==> src/rtl/ula_pkg.sv <==
// ula_pkg: shared ULA opcodes, widths and EX/MEM register layout for the execute stage.
package ula_pkg;
  localparam int DATA_W = 32;
  localparam int REG_AW = 5;
  typedef enum logic [3:0] {
    ULA_ADD  = 4'h0,
    ULA_SUB  = 4'h1,
    ULA_SUB2 = 4'h2,
    ULA_AND  = 4'h3,
    ULA_OR   = 4'h4,
    ULA_XOR  = 4'h5,
    ULA_SLL  = 4'h6,
    ULA_SRL  = 4'h7,
    ULA_SRA  = 4'h8
  } ula_op_t;
  typedef struct packed {
    logic [DATA_W-1:0] result;
    logic              zero;
    logic [REG_AW-1:0] rd;
    logic              we;
    logic              ovf;
  } ex_mem_t;
endpackage

==> src/rtl/fwd_mux.sv <==
// fwd_mux: operand bypass; EX/MEM result beats WB data, register 0 is never bypassed.
module fwd_mux #(
  parameter int W  = 32,
  parameter int AW = 5
) (
  input  logic          en,
  input  logic [AW-1:0] src,
  input  logic [W-1:0]  val,
  input  logic          ex_hit,
  input  logic [AW-1:0] ex_rd,
  input  logic [W-1:0]  ex_data,
  input  logic          wb_we,
  input  logic [AW-1:0] wb_rd,
  input  logic [W-1:0]  wb_data,
  output logic [W-1:0]  y
);
  logic live;
  assign live = en && (src != '0);
  assign y = (live && ex_hit && ex_rd == src) ? ex_data :
             (live && wb_we && wb_rd == src) ? wb_data : val;
endmodule

==> src/rtl/ula32.sv <==
// ula32: 32-bit MIPS ALU; codes 1001-1111 yield zero.
module ula32 #(
  parameter int W = 32
) (
  input  logic [3:0]   ULAControl,
  input  logic [W-1:0] scrA,
  input  logic [W-1:0] scrB,
  output logic [W-1:0] ULAResult,
  output logic         Zero
);
  always_comb begin
    ULAResult = '0;
    case (ULAControl)
      4'h0:       ULAResult = scrA + scrB;
      4'h1, 4'h2: ULAResult = scrA - scrB;
      4'h3:       ULAResult = scrA & scrB;
      4'h4:       ULAResult = scrA | scrB;
      4'h5:       ULAResult = scrA ^ scrB;
      4'h6:       ULAResult = scrA << scrB[4:0];
      4'h7:       ULAResult = scrA >> scrB[4:0];
      4'h8:       ULAResult = $signed(scrA) >>> scrB[4:0];
      default:    ULAResult = '0;
    endcase
  end
  assign Zero = (ULAResult == '0);
endmodule

==> src/rtl/ula_ex_stage.sv <==
// ula_ex_stage: MIPS execute stage with forwarding and a valid/ready EX/MEM register.
// Define ULA_OVF_EN to flag signed add/sub overflow and suppress the register write.
module ula_ex_stage #(
  parameter int DATA_W = ula_pkg::DATA_W,
  parameter int REG_AW = ula_pkg::REG_AW
) (
  input  logic              clk,
  input  logic              rst_n,
  input  logic              flush,
  input  logic              in_valid,
  output logic              in_ready,
  input  logic [3:0]        in_ctrl,
  input  logic [DATA_W-1:0] in_a,
  input  logic [DATA_W-1:0] in_b,
  input  logic [REG_AW-1:0] in_rs,
  input  logic [REG_AW-1:0] in_rt,
  input  logic              in_b_is_reg,
  input  logic [REG_AW-1:0] in_rd,
  input  logic              in_we,
  input  logic              wb_we,
  input  logic [REG_AW-1:0] wb_rd,
  input  logic [DATA_W-1:0] wb_data,
  output logic              out_valid,
  input  logic              out_ready,
  output logic [DATA_W-1:0] out_result,
  output logic              out_zero,
  output logic [REG_AW-1:0] out_rd,
  output logic              out_we,
  output logic              out_ovf
);
  import ula_pkg::*;
  ex_mem_t ex_q, ex_d;
  logic valid_q, valid_d, acc, zero, ovf;
  logic [DATA_W-1:0] a_fwd, b_fwd, res;
  assign in_ready = !valid_q || out_ready;
  assign acc = in_valid && in_ready;
  fwd_mux #(.W(DATA_W), .AW(REG_AW)) u_fwd_a (
    .en(1'b1), .src(in_rs), .val(in_a), .ex_hit(valid_q && ex_q.we), .ex_rd(ex_q.rd),
    .ex_data(ex_q.result), .wb_we(wb_we), .wb_rd(wb_rd), .wb_data(wb_data), .y(a_fwd)
  );
  fwd_mux #(.W(DATA_W), .AW(REG_AW)) u_fwd_b (
    .en(in_b_is_reg), .src(in_rt), .val(in_b), .ex_hit(valid_q && ex_q.we), .ex_rd(ex_q.rd),
    .ex_data(ex_q.result), .wb_we(wb_we), .wb_rd(wb_rd), .wb_data(wb_data), .y(b_fwd)
  );
  ula32 #(.W(DATA_W)) u_ula (
    .ULAControl(in_ctrl), .scrA(a_fwd), .scrB(b_fwd), .ULAResult(res), .Zero(zero)
  );
`ifdef ULA_OVF_EN
  assign ovf = (in_ctrl == ULA_ADD) ?
                 (a_fwd[DATA_W-1] == b_fwd[DATA_W-1] && res[DATA_W-1] != a_fwd[DATA_W-1]) :
               (in_ctrl == ULA_SUB || in_ctrl == ULA_SUB2) ?
                 (a_fwd[DATA_W-1] != b_fwd[DATA_W-1] && res[DATA_W-1] != a_fwd[DATA_W-1]) : 1'b0;
`else
  assign ovf = 1'b0;
`endif
  always_comb begin
    valid_d = flush ? 1'b0 : acc ? 1'b1 : out_ready ? 1'b0 : valid_q;
    ex_d = ex_q;
    if (acc && !flush) ex_d = '{result: res, zero: zero, rd: in_rd, we: in_we && !ovf, ovf: ovf};
    if (flush) ex_d.we = 1'b0;
  end
  always_ff @(posedge clk or negedge rst_n) begin
    if (!rst_n) begin
      valid_q <= 1'b0;
      ex_q    <= '0;
    end else begin
      valid_q <= valid_d;
      ex_q    <= ex_d;
    end
  end
  assign out_valid  = valid_q;
  assign out_result = ex_q.result;
  assign out_zero   = ex_q.zero;
  assign out_rd     = ex_q.rd;
  assign out_we     = ex_q.we;
  assign out_ovf    = ex_q.ovf;
endmodule

==> config.mk <==
export PLATFORM = asap7
export DESIGN_NAME = ula_ex_stage
export DESIGN_NICKNAME = d
export VERILOG_FILES = /design/src/rtl/ula_pkg.sv /design/src/rtl/fwd_mux.sv /design/src/rtl/ula32.sv /design/src/rtl/ula_ex_stage.sv
export SDC_FILE = /design/constraint.sdc
export NUM_CORES = 1
export LEC_CHECK = 0
export BUFFER_PORTS_ARGS = -buffer_cell BUFx3_ASAP7_75t_R
export CELL_PAD_IN_SITES_DETAIL_PLACEMENT = 1
export CELL_PAD_IN_SITES_GLOBAL_PLACEMENT = 2
export CORE_MARGIN = 1
export CORE_UTILIZATION = 40
export CORNER = BC
export CTS_CLUSTER_DIAMETER = 10
export DETAILED_ROUTE_END_ITERATION = 7
export PLACE_DENSITY_LB_ADDON = 0.1
export SLEW_MARGIN = 20
export SYNTH_ARGS = -nofsm -noshare
export SYNTH_HDL_FRONTEND = slang
export SYNTH_SLANG_ARGS = --single-unit
export TNS_END_PERCENT = 1
==> constraint.sdc <==
# times in ps, capacitances in fF
create_clock -name clk -period 800 [get_ports clk]
set_clock_uncertainty 20 [all_clocks]
set_input_delay 80 -clock clk [delete_from_list [all_inputs] [get_ports clk]]
set_output_delay 80 -clock clk [all_outputs]
set_load 2 [all_outputs]
; ---- Word level (Yosys, flattened, before mapping)
; Cells that the tools add are included.
[word_totals]
ff_bits = 40
input_bits = 128
out_inout_bits = 42
word_cells = 57
[op_classes]
add_sub_neg = 2
n_eq_ne = 12
n_shift = 3
muxes = 10
bitwise_logic = 3
n_reduce_logical = 22
[ops]
columns = cell, n
row1 = case mux 32 bit (8 select lines), 1
row2 = 2-to-1 mux 32 bit, 4
row3 = adder 32 bit, 1
row4 = AND 32 bit, 1
row5 = logical NOT 32 bit, 1
row6 = bitwise OR 32 bit, 1
row7 = left shift 32 x 5 -> 32 bit, 1
row8 = >> shifter 32 x 5 -> 32 bit, 1
row9 = >>> shifter 32 x 5 -> 32 bit, 1
row10 = subtractor 32 bit, 1
row11 = bitwise XOR 32 bit, 1
row12 = equality test 5 bit, 4
row13 = equality test 4 x 3 -> 1 bit (second input constant), 4
row14 = logical AND 1 bit, 12
row15 = nonzero test 5 bit, 2
row16 = equality test 4 x 2 -> 1 bit (second input constant), 2
row17 = equality test 4 x 1 -> 1 bit (second input constant), 1
row18 = equality test 4 bit (second input constant), 1
row19 = logical NOT 4 bit, 1
row20 = 2-to-1 mux 1 bit, 4
row21 = nonzero test 3 bit, 1
row22 = logical NOT 1 bit, 2
row23 = 2-to-1 mux 2 bit, 1
row24 = nonzero test 2 bit, 1
row25 = other kinds (2), 2

; ---- Logic depth before layout (Yosys ltp)
; Gate-level depths: netlist of the first run.
[depth]
ltp_word = 9
mapped_depth = 25
ltp_nobuf = 18

; ---- Modules after synthesis
; A second synthesis of the first run with hierarchy kept.
[hier_totals]
cells_unflattened = 2030
area_unflattened_um2 = 218.992
[by_module_without_submodules]
columns = mod, instances, cells_per_inst, area_per_inst_um2, seq_area_each_um2
row1 = ula32, 1, 1482, 152.419, 0.000
row2 = fwd_mux, 2, 183, 20.120, 0.000
row3 = ula_ex_stage, 1, 182, 26.331, 15.163

; ---- Least setup slack after synthesis of the first run
; No wires, ideal clock.
[synth_path]
kind = input to register
startpoint = input in_rt[4]
endpoint = register ex_q, in the netlist out_zero
setup_ps = 14.7
arrival_ps = 635.5
required_time_ps = 765.3
setup_slack_ps = 129.8
cell_stages = 25
n_path_buf = 7
cell_sequence = OR5x1 -> AND4x1 -> BUFx6f -> BUFx3 -> NAND3x1 -> OA31x2 -> BUFx3 -> BUFx2 -> BUFx3 -> BUFx2 -> BUFx2 -> XNOR2x2 -> FAx1 -> INVx1 -> AOI211x1 -> AO211x2 -> AO211x2 -> AO21x1 -> XNOR2x2 -> OA211x2 -> AND5x1 -> AND5x1 -> AND5x1 -> AND4x1 -> AO31x2
[synth_between]
elab_chain_len = 9
word_cells_on_any_way = 20
classes_between = add/sub: 2 / eq/ne: 2 / shift: 3 / mux: 3 / bitwise: 3 / reduce/logical: 7
[synth_rtl]
columns = element, line
row1 = "start, declared", ula_ex_stage.sv:16  ; input logic [REG_AW-1:0] in_rt,
row2 = nonzero test 5 bit, fwd_mux.sv:18  ; assign live = en && (src != '0);
row3 = logical AND 1 bit, fwd_mux.sv:18
row4 = logical AND 1 bit (2 in series), fwd_mux.sv:20  ; (live && wb_we && wb_rd == src) ? wb_data : val;
row5 = 2-to-1 mux 32 bit, fwd_mux.sv:20
row6 = 2-to-1 mux 32 bit (*), fwd_mux.sv:19  ; assign y = (live && ex_hit && ex_rd == src) ? ex_data :
row7 = subtractor 32 bit (tied with other cells), ula32.sv:15  ; 4'h1, 4'h2: ULAResult = scrA - scrB;
row8 = case mux 32 bit (8 select lines) (*), ula32.sv:13  ; case (ULAControl)
row9 = logical NOT 32 bit (*), ula32.sv:25  ; assign Zero = (ULAResult == '0);
row10 = "end signal, assigned", ula_ex_stage.sv:65  ; ex_q <= '0;
row11 = "end signal, assigned", ula_ex_stage.sv:68  ; ex_q <= ex_d;
row12 = "end, declared", ula_ex_stage.sv:32  ; ex_mem_t ex_q, ex_d;
; Mark *: on every way between the ends. The rest lies on a longest branch, timed or not.
; A chain may end at the register's enable or synchronous reset.

; ---- Final worst setup path of the first run
[layout_path]
startpoint = register ex_q, in the netlist out_rd[1]
endpoint = register ex_q, in the netlist out_zero
[layout_between]
elab_chain_len = 6
word_cells_on_any_way = 16
classes_between = add/sub: 2 / eq/ne: 2 / shift: 3 / mux: 3 / bitwise: 3 / reduce/logical: 3
[layout_rtl]
columns = element, line
row1 = equality test 5 bit, fwd_mux.sv:19
row2 = logical AND 1 bit, fwd_mux.sv:19
row3 = 2-to-1 mux 32 bit, fwd_mux.sv:19
row4 = subtractor 32 bit (tied with other cells), ula32.sv:15
row5 = case mux 32 bit (8 select lines) (*), ula32.sv:13
row6 = logical NOT 32 bit (*), ula32.sv:25
; Marks and branches as above.

==> results of run 1 <==
sequential cells by signal, indices dropped and copies added, names as in the netlist:
name        count
out_rd          5
out_result     32
out_valid       1
out_we          1
out_zero        1
through the flow:
stage / hold slack (ps) / worst slack (ps) / std cells / power [µW] / cell area (µm²)
2_1_floorplan: 20.1 / 130 / 2238 / 566 / 251
3_3_place_gp: 24.5 / 100 / 2441 / 685 / 261
3_5_place_dp: 25.8 / 93.2 / 2441 / 687 / 261
4_1_cts: 17.0 / 127 / 2449 / 758 / 262
5_1_grt: 16.1 / 114 / 2449 / 785 / 262
6_report: 18.9 / 131 / 2449 / 763 / 262
routing by layer:
layer	wire, µm	vias up	part of all wire, %
M1	-	8354	-
M2	3910	13443	39
M3	4690	1780	47
M4	1210	153	12
M5	213	2	2.1
M6	2	0	0.020
M7	0	-	0
worst max-delay path: cells and delay by family (launching register included):
kind / cells / cell delay (ps)
simple gates: 12 / 414
xor+xnor: 1 / 26
compound gates: 3 / 81
buf+inv: 1 / 40
flops: 1 / 55
power breakdown:
group | internal [µW] | switching [µW]
registers | 83.6 | 27.5
logic | 261 | 321
clock network | 30.9 | 38.4
path summary, 6_finish.rpt:
path / end / slack, ps / from / cells past startpoint
worst max-delay path: out_zero / 131 / out_rd[1] / 17
worst min-delay path: out_valid / 19 / flush / 2
worst max register to register: out_zero / 131 / out_rd[1] / 17
worst min register to register: out_result[14] / 27 / out_result[14] / 1
max in group asynchronous: out_result[2] / 698 / rst_n / 1
min in group asynchronous: out_we / 27 / rst_n / 1
final cells by class:
cell class                 instances  share of cell area, %
multi-input combinational       1841                   81.9
timing repair buffer             205                   7.00
sequential                        40                   5.79
inverter                         130                   2.17
tap                              184                   2.05
tie                               41                  0.685
clock buffer                       5                  0.334
clock inverter                     3                  0.100
cells by family (layout without fill, tap and decap cells):
logic type	after synthesis	count (layout)
AND/OR/NAND/NOR	939	939
AO/OA/AOI/OAI	807	807
buffers and inverters	316	343
XOR/XNOR	76	76
flip-flops	40	40
adder cells (fa/ha/maj)	19	19
other	2	41
placed cells by master, fill, tap and decap left out, types with 44 or more instances in the layout:
master | synthesis | final
BUFx3 | 25 | 198
OR4x1 | 45 | 44
OR3x1 | 124 | 124
NAND3x1 | 46 | 45
OA21x2 | 95 | 95
AND2x2 | 136 | 136
AO31x2 | 94 | 94
NAND2x1 | 125 | 125
AND3x1 | 220 | 219
XNOR2x2 | 55 | 55
OA211x2 | 80 | 80
INVx1 | 130 | 130
NOR2x1 | 67 | 67
AOI21x1 | 60 | 60
AO21x1 | 188 | 188
OA31x2 | 67 | 67
AND4x1 | 63 | 61
OR2x2 | 80 | 80
OAI21x1 | 73 | 73
==> reports/results.md, run 1 <==
| Group | Item | Value |
|:---|:---|:---|
| global routing | Vias in the first global route | 20,855 |
| global routing | M4 Use GR | 5.80% |
| logic synthesis | Biggest area contributors in the synthesized netlist | AO31x2, AND3x1, AO21x1 |
| logic synthesis | Share of async-settable or async-resettable flops after synthesis | 100% |
| cells and area | Signed area change from the synthesized netlist to the final layout | 4.96% |
| die | Vertical die dimension | 27.0 µm |
| placed design | Final HPWL DP | 7.97 mm |
| placed design | IO buf count | 168 |
| cells and area | Final cell utilization of the core | 42.3% |
| global routing | Total grt overflow | 0 |
| pwr | Reported leakage power | 0.160 µW |
| cts | Inserted Clock Buffers | 5 |
| logic synthesis | Area share of fa/ha/maj cells after synthesis | 1.03% |
| logic synthesis | Biggest area consumer among synthesized cells | AO31x2 |
| die | Starting utilization of the core area | 40.3% |
| logic synthesis | Total of flip-flops plus latches after synthesis | 40 |
| sta | Shortest clock period the worst path allows after layout | 669 ps |
| cts | Post-cts sizing count | 0 |
| cells and area | # diodes | 0 |
| detailed routing | Remaining number of nets flagged by the antenna check after routing | 0 |
| worst setup path | Ordered cell list for the critical path | XOR2x2 > AND4x2 > NAND2x2 > BUFx3 > AO31x2 > AND5x2 > AND4x1 > AND4x1 > OA31x2 > OR2x2 > AND4x1 > AND4x1 > OR5x1 > AND3x1 > AND4x1 > AND4x1 > AO31x2 |
| run status | Outcome | complete, no violations |
| detailed routing | Residual DRC | 0 |
| global routing | GRT Resource Usage Total | 15.9% |
| worst setup path | Required time at the endpoint of the critical path | 811 ps |
| pwr | Worst ir drop on vdd | 0.000849 V |
| detailed routing | Routed length per instance | 4.09 µm |
| detailed routing | Total detailed-routing wirelength | 10.0 mm |
| sta | Number of endpoints with negative hold slack in the final report | 0 |
| cts | H-tree depth reported by CTS | 2 |
| global routing | GR Util M3 | 31.1% |
| detailed routing | Via count normalized by instance count | 9.69 |
| pwr | Power per standard cell area | 2910 mW/mm² |
| cts | Number of hold-repair buffers added at the cts stage | 0 |
| logic synthesis | Leading register cell type out of synthesis | DFFASRHQNx1 |
| logic synthesis | List of most frequent post-synthesis cells | AND3x1, AO21x1, BUFx2, AND2x2, INVx1 |
| logic synthesis | Netlist area before placement | 250 µm² |
| die | Total Die Area | 728 µm² |
| logic synthesis | Post-synthesis cell type count | 50 |
| sta | Final Setup Violations | 0 |
| logic synthesis | Sequential-to-total area share from yosys stat | 6.08% |
| die | Number of placement rows | 92 |
| global routing | Pin count of the biggest net entering global routing | 66 |
| job | Number of maximum-capacitance constraint violations | 0 |
| logic synthesis | Count of synthesis-stage warnings from yosys | 1 |
| sta | Final max-slew violation count | 0 |
| logic synthesis | Dominant combinational cell family by area after synthesis | compound AO/OA/AOI/OAI gates |
| logic synthesis | Synth Instances | 2,199 |
| sta | RSZ-0062 raised after global routing | false |
| min path | Type of the tightest min-delay check | in -> reg |
| sta | Worst-Margin Slew | 213 ps |
| worst setup path | Worst path max stage delay | 65 ps |
| cells and area | Multi-input gate area | 214 µm² |
| die | Floorplan die width | 27.0 µm |
| worst setup path | Type of the worst setup path | reg -> reg |
| placed design | Gp weighted congestion | 0.654 |
| logic synthesis | Area share of the largest cell type after synthesis | 8.79% |
| cts | Clock tree buffer depth | 2 |
| die | Core ar. | 620 µm² |
| cts | Clock sink count | 40 |
| detailed routing | Initial detailed-routing violation count | 563 |
| sta | F_max | 1.49 GHz |
| worst setup path | Worst Path Max Fanout | 28 |
| worst setup path | Signal arrival time at the worst endpoint | 680 ps |
| global routing | M2 layer usage reported by global route | 37.9% |
| die | Io pins | 170 |
| worst setup path | Cell with the biggest individual delay on the critical path | AND4x1 |
| cts | Setup fix buffers added after clock tree synthesis | 0 |
| global routing | Layer with the highest usage after global routing | M2 |
| logic synthesis | Most common cell in the netlist | AND3x1 |
| sta | Normalized max-slew margin | 33.3% |
| sta | Final clock period utilization by the worst path | 83.6% |
| logic synthesis | XOR/XNOR share of the synthesized area | 4.88% |
| cells and area | Share of post-route cells with drive strength above 1 | 39.7% |
| cts | Clock insertion delay at the later pin of the skew report | 44 ps |
| detailed routing | Overall via count from detail_route | 23,732 |
| global routing | Global-route wire length before repair | 14.0 mm |
| cells and area | Sequential cell area in the final layout | 15.2 µm² |
| cells and area | # fillers | 4,106 |
| cells and area | Net count of the finished layout | 2,393 |
| sta | Final TNS setup | 0 ps |
| cts | Clock root buffer | BUFx8 |
| logic synthesis | Average cell area after synthesis | 0.114 µm² |
| logic synthesis | Simple-gate portion of the synthesized area | 35.5% |
| cts | CTS tree | built |
| logic synthesis | Area fraction in compound gates after synthesis | 44.5% |
| worst setup path | CP Launch Type | flip-flop |
| detailed routing | Number of detailed-routing iterations run before antenna repair | 6 |
| worst setup path | Sort of element at the end of the critical path | flip-flop |
| worst setup path | Most numerous cell on the critical path | AND4x1 |
| cts | Clock transition at path regs | 20 ps |
No activity file was read; power rests on OpenSTA's default activity.
==> inputs of run 2 (changes only) <==
--- a/config.mk
+++ b/config.mk
@@ -9,7 +9,7 @@
 export CELL_PAD_IN_SITES_DETAIL_PLACEMENT = 1
 export CELL_PAD_IN_SITES_GLOBAL_PLACEMENT = 2
 export CORE_MARGIN = 1
-export CORE_UTILIZATION = 40
+export CORE_UTILIZATION = 36
 export CORNER = BC
 export CTS_CLUSTER_DIAMETER = 10
 export DETAILED_ROUTE_END_ITERATION = 7
==> constraint.sdc (replaced) <==
# times in ps, capacitances in fF
create_clock -name clk -period 540 [get_ports clk]
set_clock_uncertainty 20 [all_clocks]
set_input_delay 54 -clock clk [delete_from_list [all_inputs] [get_ports clk]]
set_output_delay 54 -clock clk [all_outputs]
set_load 2 [all_outputs]
==> run 2 against run 1 <==
Combinational power rose by 80%. First-iteration DRC count up 8.3%. Critical path type unchanged. Power grew 72%. Sequential cell count unchanged. Critical path depth increased by 2. Clock-buffer cell count stayed put. The run now ends with setup timing unresolved. Critical endpoint unchanged.
==> reports/results.md, run 2 (same netlist as run 1, synthesis figures left out) <==
| Group | Item | Value | vs previous |
|:---|:---|:---|:---|
| die | Starting utilization of the core area | 36.2% | was 40.3% |
| placed design | IO buf count | 168 | unchanged |
| global routing | Global-route wire length before repair | 15.1 mm | was 14.0 mm |
| global routing | Vias in the first global route | 23,534 | was 20,855 |
| detailed routing | Overall via count from detail_route | 26,244 | was 23,732 |
| die | Floorplan die width | 28.3 µm | was 27.0 µm |
| cells and area | Most used cells in the layout excluding fill and tap cells | BUFx3, AND3x1, AO21x1 | was AND3x1, BUFx3, AO21x1 |
| worst setup path | Signal arrival time at the worst endpoint | 552 ps | was 680 ps |
| sta | RSZ-0062 raised after global routing | true | was false |
| cells and area | # diodes | 0 | unchanged |
| worst setup path | Required time at the endpoint of the critical path | 550 ps | was 811 ps |
| global routing | Pin count of the biggest net entering global routing | 41 | was 66 |
| cells and area | Share of post-route cells with drive strength above 1 | 51.8% | was 39.7% |
| job | Number of maximum-capacitance constraint violations | 0 | unchanged |
| die | Number of placement rows | 97 | was 92 |
| die | Total Die Area | 803 µm² | was 728 µm² |
| detailed routing | Routed length per instance | 3.52 µm | was 4.09 µm |
| detailed routing | Initial detailed-routing violation count | 610 | was 563 |
| sta | Worst-Margin Slew | 181 ps | was 213 ps |
| cts | H-tree depth reported by CTS | 2 | unchanged |
| cts | Clock transition at path regs | 16 ps | was 20 ps |
| placed design | Gp weighted congestion | 0.647 | was 0.654 |
| global routing | GRT Resource Usage Total | 15.6% | was 15.9% |
| cts | Clock tree buffer depth | 2 | unchanged |
| detailed routing | Residual DRC | 0 | unchanged |
| worst setup path | Worst Path Max Fanout | 22 | was 28 |
| cts | Clock root buffer | BUFx8 | unchanged |
| worst setup path | Flop2flop setup slack | -2 ps | was 131 ps |
| detailed routing | Via count normalized by instance count | 8.58 | was 9.69 |
| worst setup path | CP Launch Type | flip-flop | unchanged |
| cells and area | Final cell utilization of the core | 45.9% | was 42.3% |
| sta | Normalized max-slew margin | 43.5% | was 33.3% |
| sta | Number of endpoints with negative hold slack in the final report | 0 | unchanged |
| sta | Final critical-path setup slack | -1.74 ps | was 131 ps |
| cts | Clock sink count | 40 | unchanged |
| cells and area | Most frequent standard cell in the layout excluding fill and tap cells | BUFx3 | was AND3x1 |
| detailed routing | Remaining number of nets flagged by the antenna check after routing | 0 | unchanged |
| cells and area | Max FFs per register | 32 | unchanged |
| pwr | Worst ir drop on vdd | 0.00158 V | was 0.000849 V |
| sta | Final Setup Violations | 1 | was 0 |
| placed design | Final HPWL DP | 9.17 mm | was 7.97 mm |
| detailed routing | Total detailed-routing wirelength | 10.7 mm | was 10.0 mm |
| die | Vertical die dimension | 28.3 µm | was 27.0 µm |
| sta | Post-Route Hold Slack | 4.72 ps | was 18.9 ps |
| detailed routing | Number of detailed-routing iterations run before antenna repair | 7 | was 6 |
| cells and area | # fillers | 4,934 | was 4,106 |
| cells and area | Post-route cell area | 316 µm² | was 262 µm² |
| cts | Clock insertion delay at the later pin of the skew report | 42 ps | was 44 ps |
| pwr | Reported leakage power | 0.212 µW | was 0.160 µW |
| cells and area | Signed area change from the synthesized netlist to the final layout | 26.8% | was 4.96% |
| die | Io pins | 170 | unchanged |
| sta | Final clock period utilization by the worst path | 100% | was 83.6% |
| run status | Outcome | finished with violations | was complete, no violations |
| pwr | Power per standard cell area | 4150 mW/mm² | was 2910 mW/mm² |
| worst setup path | Sort of element at the end of the critical path | flip-flop | unchanged |
| placed design | Post-DP Area | 313 µm² | was 261 µm² |
| worst setup path | Type of the worst setup path | reg -> reg | unchanged |
| cts | Inserted Clock Buffers | 5 | unchanged |
| sta | Shortest clock period the worst path allows after layout | 542 ps | was 669 ps |
| pwr | Total power | 1310 µW | was 763 µW |
| sta | Final max-slew violation count | 0 | unchanged |
| min path | Type of the tightest min-delay check | in -> async | was in -> reg |
| global routing | Total grt overflow | 0 | unchanged |
| cells and area | Net count of the finished layout | 2,942 | was 2,393 |
| die | Core ar. | 689 µm² | was 620 µm² |
| run status | Violated checks | setup timing |  |
| cts | CTS tree | built | unchanged |
| sta | F_max | 1.85 GHz | was 1.49 GHz |
-- run 2: area by class of cell --
cell class | instances | area (µm²) | share of cell area (%)
multi-input cells | 1841 | 215 | 68.0
inverters | 130 | 5.69 | 1.80
clock buffers | 5 | 0.875 | 0.277
repair buffers | 754 | 70.5 | 22.3
tie cells | 41 | 1.79 | 0.567
well taps | 243 | 7.09 | 2.24
flip-flops and latches | 40 | 15.2 | 4.79
clock inverters | 3 | 0.262 | 0.0830
-- run 2: what timing repair did --
item / in CTS / in global routing
pin swaps: 2 / 7
hold buffers: 2 / 0
gates resized for setup: 7 / 9
setup endpoints to repair: 4 / 4
setup buffers: 5 / 8
hold endpoints to repair: 10 / 0
-- run 2: path summary, 6_finish.rpt --
check	depth (start not counted)	startpoint	endpoint
worst max-delay path	19	out_rd[4]	out_zero
min in group clk	3	in_valid	out_valid
worst min-delay path	2	rst_n	out_result[10]
worst max register to register	19	out_rd[4]	out_zero
max in group asynchronous	2	rst_n	out_result[15]
worst min register to register	1	out_result[30]	out_result[30]
-- run 2: through the flow --
stage	std cells	worst slack (ps)	setup TNS [ps]
global route	3057	-12.0	-15.9
floorplan	2238	-34.9	-34.9
finish	3057	-1.74	-1.74
global placement	3034	-23.7	-112
detailed placement	3034	-32.0	-175
CTS	3049	0.00411	0
-- run 2: worst max-delay path: stages, from the launching register on --
cell and delay (ps):
DFFASRHQNx1 49, XOR2x2 28, AND4x2 34, BUFx3 19, AND3x1 19, AO31x2 26
BUFx6f 20, BUFx6f 20, NOR2x1 11, OAI21x1 14, AND3x1 24, AO211x2 21
OA211x2 21, OA211x2 22, AND5x1 31, AND5x1 31, AND5x1 30, AND5x1 27
AND4x1 27, AO31x2 17
-- run 2: routing by layer --
metal,track usage [%],vias up,routed length [µm]
M7,0,-,0
M4,4.00,187,1060
M2,36.8,14905,4220
M6,0,0,0
M5,2.35,0,238
M3,32.1,1700,5230
M1,-,9452,-
-- run 2: where the power goes --
group | total (µW) | internal (µW) | switching (µW)
Combinational | 1050 | 533 | 516
Clock | 102 | 45.8 | 55.9
Sequential | 163 | 124 | 39.4
Total | 1310 | 703 | 611
==> inputs of run 3 (changes only) <==
--- a/config.mk
+++ b/config.mk
@@ -9,7 +9,7 @@
 export CELL_PAD_IN_SITES_DETAIL_PLACEMENT = 1
 export CELL_PAD_IN_SITES_GLOBAL_PLACEMENT = 2
 export CORE_MARGIN = 1
-export CORE_UTILIZATION = 36
+export CORE_UTILIZATION = 35
 export CORNER = BC
 export CTS_CLUSTER_DIAMETER = 10
 export DETAILED_ROUTE_END_ITERATION = 7
@@ -17,5 +17,7 @@
 export SLEW_MARGIN = 20
 export SYNTH_ARGS = -nofsm -noshare
 export SYNTH_HDL_FRONTEND = slang
+export SYNTH_HIERARCHICAL = 1
+export SYNTH_MINIMUM_KEEP_SIZE = 0
 export SYNTH_SLANG_ARGS = --single-unit
 export TNS_END_PERCENT = 1
==> run 3 against run 2 <==
The flow still finishes with violations (setup timing). Sequential share of layout area rose by 0.63 points. Setup slack got worse by 55 ps. Cell count is 9.3% lower. Die area fell by 9.1%. Power down 2.2%. Largest power group unchanged. Highest routed layer unchanged.
==> reports/results.md, run 3 <==
| Group | Item | Value | vs previous |
|:---|:---|:---|:---|
| run status | Outcome | finished with violations | unchanged |
| run status | Violated checks | setup timing | unchanged |
| detailed routing | Initial detailed-routing violation count | 485 | was 610 |
| pwr | Reported leakage power | 0.196 µW | was 0.212 µW |
| cells and area | Signed area change from the synthesized netlist to the final layout | 27.7% | was 26.8% |
| cts | H-tree depth reported by CTS | 2 | unchanged |
| cts | CTS tree | built | unchanged |
| worst setup path | Sort of element at the end of the critical path | flip-flop | unchanged |
| sta | Normalized max-slew margin | 33.0% | was 43.5% |
| placed design | Post-place setup slack | -75.8 ps | was -32.0 ps |
| logic synthesis | List of most frequent post-synthesis cells | OA21x2, AO21x1, BUFx2, INVx1, OR3x1 | was AND3x1, AO21x1, BUFx2, AND2x2, INVx1 |
| worst setup path | Depth of the worst register-to-register path | 24 | was 19 |
| global routing | GRT Resource Usage Total | 14.6% | was 15.6% |
| cells and area | Post-route cell area | 280 µm² | was 316 µm² |
| worst setup path | Required time at the endpoint of the critical path | 545 ps | was 550 ps |
| cts | Clock tree buffer depth | 2 | unchanged |
| sta | RSZ-0062 raised after global routing | true | unchanged |
| worst setup path | Signal arrival time at the worst endpoint | 602 ps | was 552 ps |
| pwr | Power per standard cell area | 4600 mW/mm² | was 4150 mW/mm² |
| die | Core ar. | 620 µm² | was 689 µm² |
| die | Number of placement rows | 92 | was 97 |
| cts | Clock insertion delay at the later pin of the skew report | 39 ps | was 42 ps |
| detailed routing | Overall via count from detail_route | 23,661 | was 26,244 |
| die | Total Die Area | 730 µm² | was 803 µm² |
| placed design | Post-DP Area | 273 µm² | was 313 µm² |
| worst setup path | Flop2flop setup slack | -57 ps | was -2 ps |
| detailed routing | Residual DRC | 0 | unchanged |
| logic synthesis | Area share of the largest cell type after synthesis | 11.3% | was 8.79% |
| cts | Clock root buffer | BUFx8 | unchanged |
| sta | Shortest clock period the worst path allows after layout | 597 ps | was 542 ps |
| sta | Final Setup Violations | 10 | was 1 |
| cells and area | Net count of the finished layout | 2,717 | was 2,942 |
| worst setup path | Worst setup endpoint | out_zero | unchanged |
| min path | Type of the tightest min-delay check | in -> async | unchanged |
| detailed routing | Routed length per instance | 3.36 µm | was 3.52 µm |
| logic synthesis | Netlist area before placement | 219 µm² | was 250 µm² |
| sta | F_max | 1.67 GHz | was 1.85 GHz |
| logic synthesis | Count of synthesis-stage warnings from yosys | 35 | was 1 |
| worst setup path | Worst R2R End | out_zero | unchanged |
| sta | Final critical-path setup slack | -57.1 ps | was -1.74 ps |
| sta | Number of endpoints with negative hold slack in the final report | 0 | unchanged |
| logic synthesis | Sequential-to-total area share from yosys stat | 6.92% | was 6.08% |
| global routing | Vias in the first global route | 21,113 | was 23,534 |
| pwr | Worst ir drop on vdd | 0.00204 V | was 0.00158 V |
| global routing | Pin count of the biggest net entering global routing | 51 | was 41 |
| cts | Clock sink count | 40 | unchanged |
| detailed routing | Remaining number of nets flagged by the antenna check after routing | 0 | unchanged |
| cts | Inserted Clock Buffers | 5 | unchanged |
| die | Floorplan die width | 27.0 µm | was 28.3 µm |
| detailed routing | Number of detailed-routing iterations run before antenna repair | 4 | was 7 |
| sta | Final TNS setup | -198 ps | was -1.74 ps |
| logic synthesis | Average cell area after synthesis | 0.108 µm² | was 0.114 µm² |
| die | Starting utilization of the core area | 35.3% | was 36.2% |
| worst setup path | Crit Reg-Reg Startpoint | out_rd[1] | was out_rd[4] |
| global routing | Total grt overflow | 0 | unchanged |
| sta | Final max-slew violation count | 0 | unchanged |
| detailed routing | Via count normalized by instance count | 8.54 | was 8.58 |
| placed design | IO buf count | 168 | unchanged |
| logic synthesis | Most common cell in the netlist | OA21x2 | was AND3x1 |
| logic synthesis | Synth Instances | 2,030 | was 2,199 |
| logic synthesis | Leading register cell type out of synthesis | DFFASRHQNx1 | unchanged |
| job | Number of maximum-capacitance constraint violations | 0 | unchanged |
| die | Vertical die dimension | 27.0 µm | was 28.3 µm |
| sta | Worst-Margin Slew | 214 ps | was 181 ps |
| cells and area | Max FFs per register | 32 | unchanged |
| placed design | Gp weighted congestion | 0.624 | was 0.647 |
| logic synthesis | Post-synthesis cell type count | 52 | was 50 |
| logic synthesis | Biggest area consumer among synthesized cells | OA21x2 | was AO31x2 |
| worst setup path | Worst Path Max Fanout | 38 | was 22 |
| worst setup path | CP Launch Type | flip-flop | unchanged |
| die | Io pins | 170 | unchanged |
| cells and area | Most frequent standard cell in the layout excluding fill and tap cells | BUFx3 | unchanged |
| cells and area | Most used cells in the layout excluding fill and tap cells | BUFx3, OA21x2, AO21x1 | was BUFx3, AND3x1, AO21x1 |
| cells and area | Final cell utilization of the core | 45.1% | was 45.9% |
| cts | Clock transition at path regs | 15 ps | was 16 ps |
| global routing | Global-route wire length before repair | 13.2 mm | was 15.1 mm |
| detailed routing | Total detailed-routing wirelength | 9.31 mm | was 10.7 mm |
| placed design | Final HPWL DP | 7.75 mm | was 9.17 mm |
| worst setup path | Type of the worst setup path | reg -> reg | unchanged |
| cells and area | # diodes | 0 | unchanged |
| logic synthesis | Biggest area contributors in the synthesized netlist | OA21x2, AO21x1, DFFASRHQNx1 | was AO31x2, AND3x1, AO21x1 |
| logic synthesis | Total of flip-flops plus latches after synthesis | 40 | unchanged |
| cells and area | Share of post-route cells with drive strength above 1 | 58.7% | was 51.8% |
| cells and area | # fillers | 4,415 | was 4,934 |
| worst setup path | Launching instance or port of the critical path | out_rd[1] | was out_rd[4] |
| logic synthesis | Share of async-settable or async-resettable flops after synthesis | 100% | unchanged |
| sta | Final clock period utilization by the worst path | 111% | was 100% |
==> run 3: cell types whose count changed after synthesis, sizes merged, moves of 57 or more <==
| cell | delta |
|---|---|
| AND5 | +57 |
| OA21 | +148 |
| AO31 | -86 |
| OA31 | -58 |
| OA22 | +78 |
| AND3 | -170 |
==> run 3: worst min-delay path by stage <==
| stage | to | cells past startpoint | slack [ps] | start |
|---|---|---|---|---|
| after floorplan | out_rd[0] | 0 | 17 | rst_n |
| after global placement | out_zero | 2 | 32 | out_zero |
| after detailed placement | out_zero | 2 | 31 | out_zero |
| after CTS | out_rd[4] | 1 | 7 | rst_n |
| after global routing | out_result[8] | 1 | 1 | rst_n |
| final | out_result[7] | 1 | 1 | rst_n |
==> run 3: routing by layer <==
layer | wire (µm) | global-route usage (%) | part of all wire, % | up-vias
M5 | 162 | 1.96 | 1.7 | 0
M7 | 0 | 0 | 0 | -
M4 | 771 | 2.01 | 8.3 | 122
M2 | 3790 | 35.1 | 41 | 13486
M6 | 0 | 0 | 0 | 0
M1 | - | - | - | 8631
M3 | 4590 | 31.0 | 49 | 1422
==> run 3: report_power, final <==
part           switching, µW  internal (µW)
sequential              6.37            127
clock                   41.2           55.5
combinational            493            562
==> run 3: layout make-up <==
| type | instances | area (µm²) | share of cell area (%) |
|---|---|---|---|
| Inverter | 151 | 6.69 | 2.39 |
| Multi-Input combinational cell | 1626 | 181 | 64.9 |
| Clock buffer | 6 | 1.11 | 0.396 |
| Clock inverter | 1 | 0.0875 | 0.0313 |
| Timing Repair Buffer | 722 | 67.9 | 24.3 |
| Sequential cell | 40 | 15.2 | 5.42 |
| Tap cell | 184 | 5.37 | 1.92 |
| Tie cell | 42 | 1.84 | 0.657 |
==> run 3: metrics by stage <==
stage | std cells | total power, µW | hold slack (ps)
floorplan | 2070 | 834 | 17.1
global placement | 2734 | 1150 | 31.7
detailed placement | 2734 | 1160 | 30.7
CTS | 2763 | 1270 | 6.66
global route | 2772 | 1320 | 1.06
finish | 2772 | 1290 | 0.970
==> run 3: repair_timing <==
action                                  in CTS  in global routing
gates cloned                                 5                  1
resized for setup                           43                 11
endpoints found under the setup margin      14                 13
setup buffers                               17                  8
pin swaps                                   29                 21
hold buffers                                 0                  0
==> run 3: cells by family (layout without fill, tap and decap cells) <==
| family | after synthesis | count (layout) | share of synthesized area, % |
|---|---|---|---|
| fa+ha+maj | 28 | 28 | 1.71 |
| xor+xnor | 100 | 100 | 7.36 |
| other cells | 2 | 42 | 0.0399 |
| buf+inv | 363 | 880 | 10.7 |
| compound gates | 873 | 873 | 45.9 |
| simple gates | 624 | 625 | 27.4 |
| flops | 40 | 40 | 6.92 |
==> run 3: critical path, stage by stage (launching register included) <==
cell	delay, ps
DFFASRHQNx1	42
INVx2	9
XNOR2x1	15
OA211x2	32
AND3x1	16
NAND3x1	17
BUFx6f	16
OA22x2	19
BUFx6f	15
BUFx6f	16
BUFx10	18
OA211x2	30
AOI211x1	16
AOI21x1	19
AO21x1	23
OR3x1	15
OA211x2	22
AND5x1	30
AND5x1	32
AND4x1	24
AND5x1	30
AND4x1	22
AND4x2	24
OR3x1	11
OA21x2	16
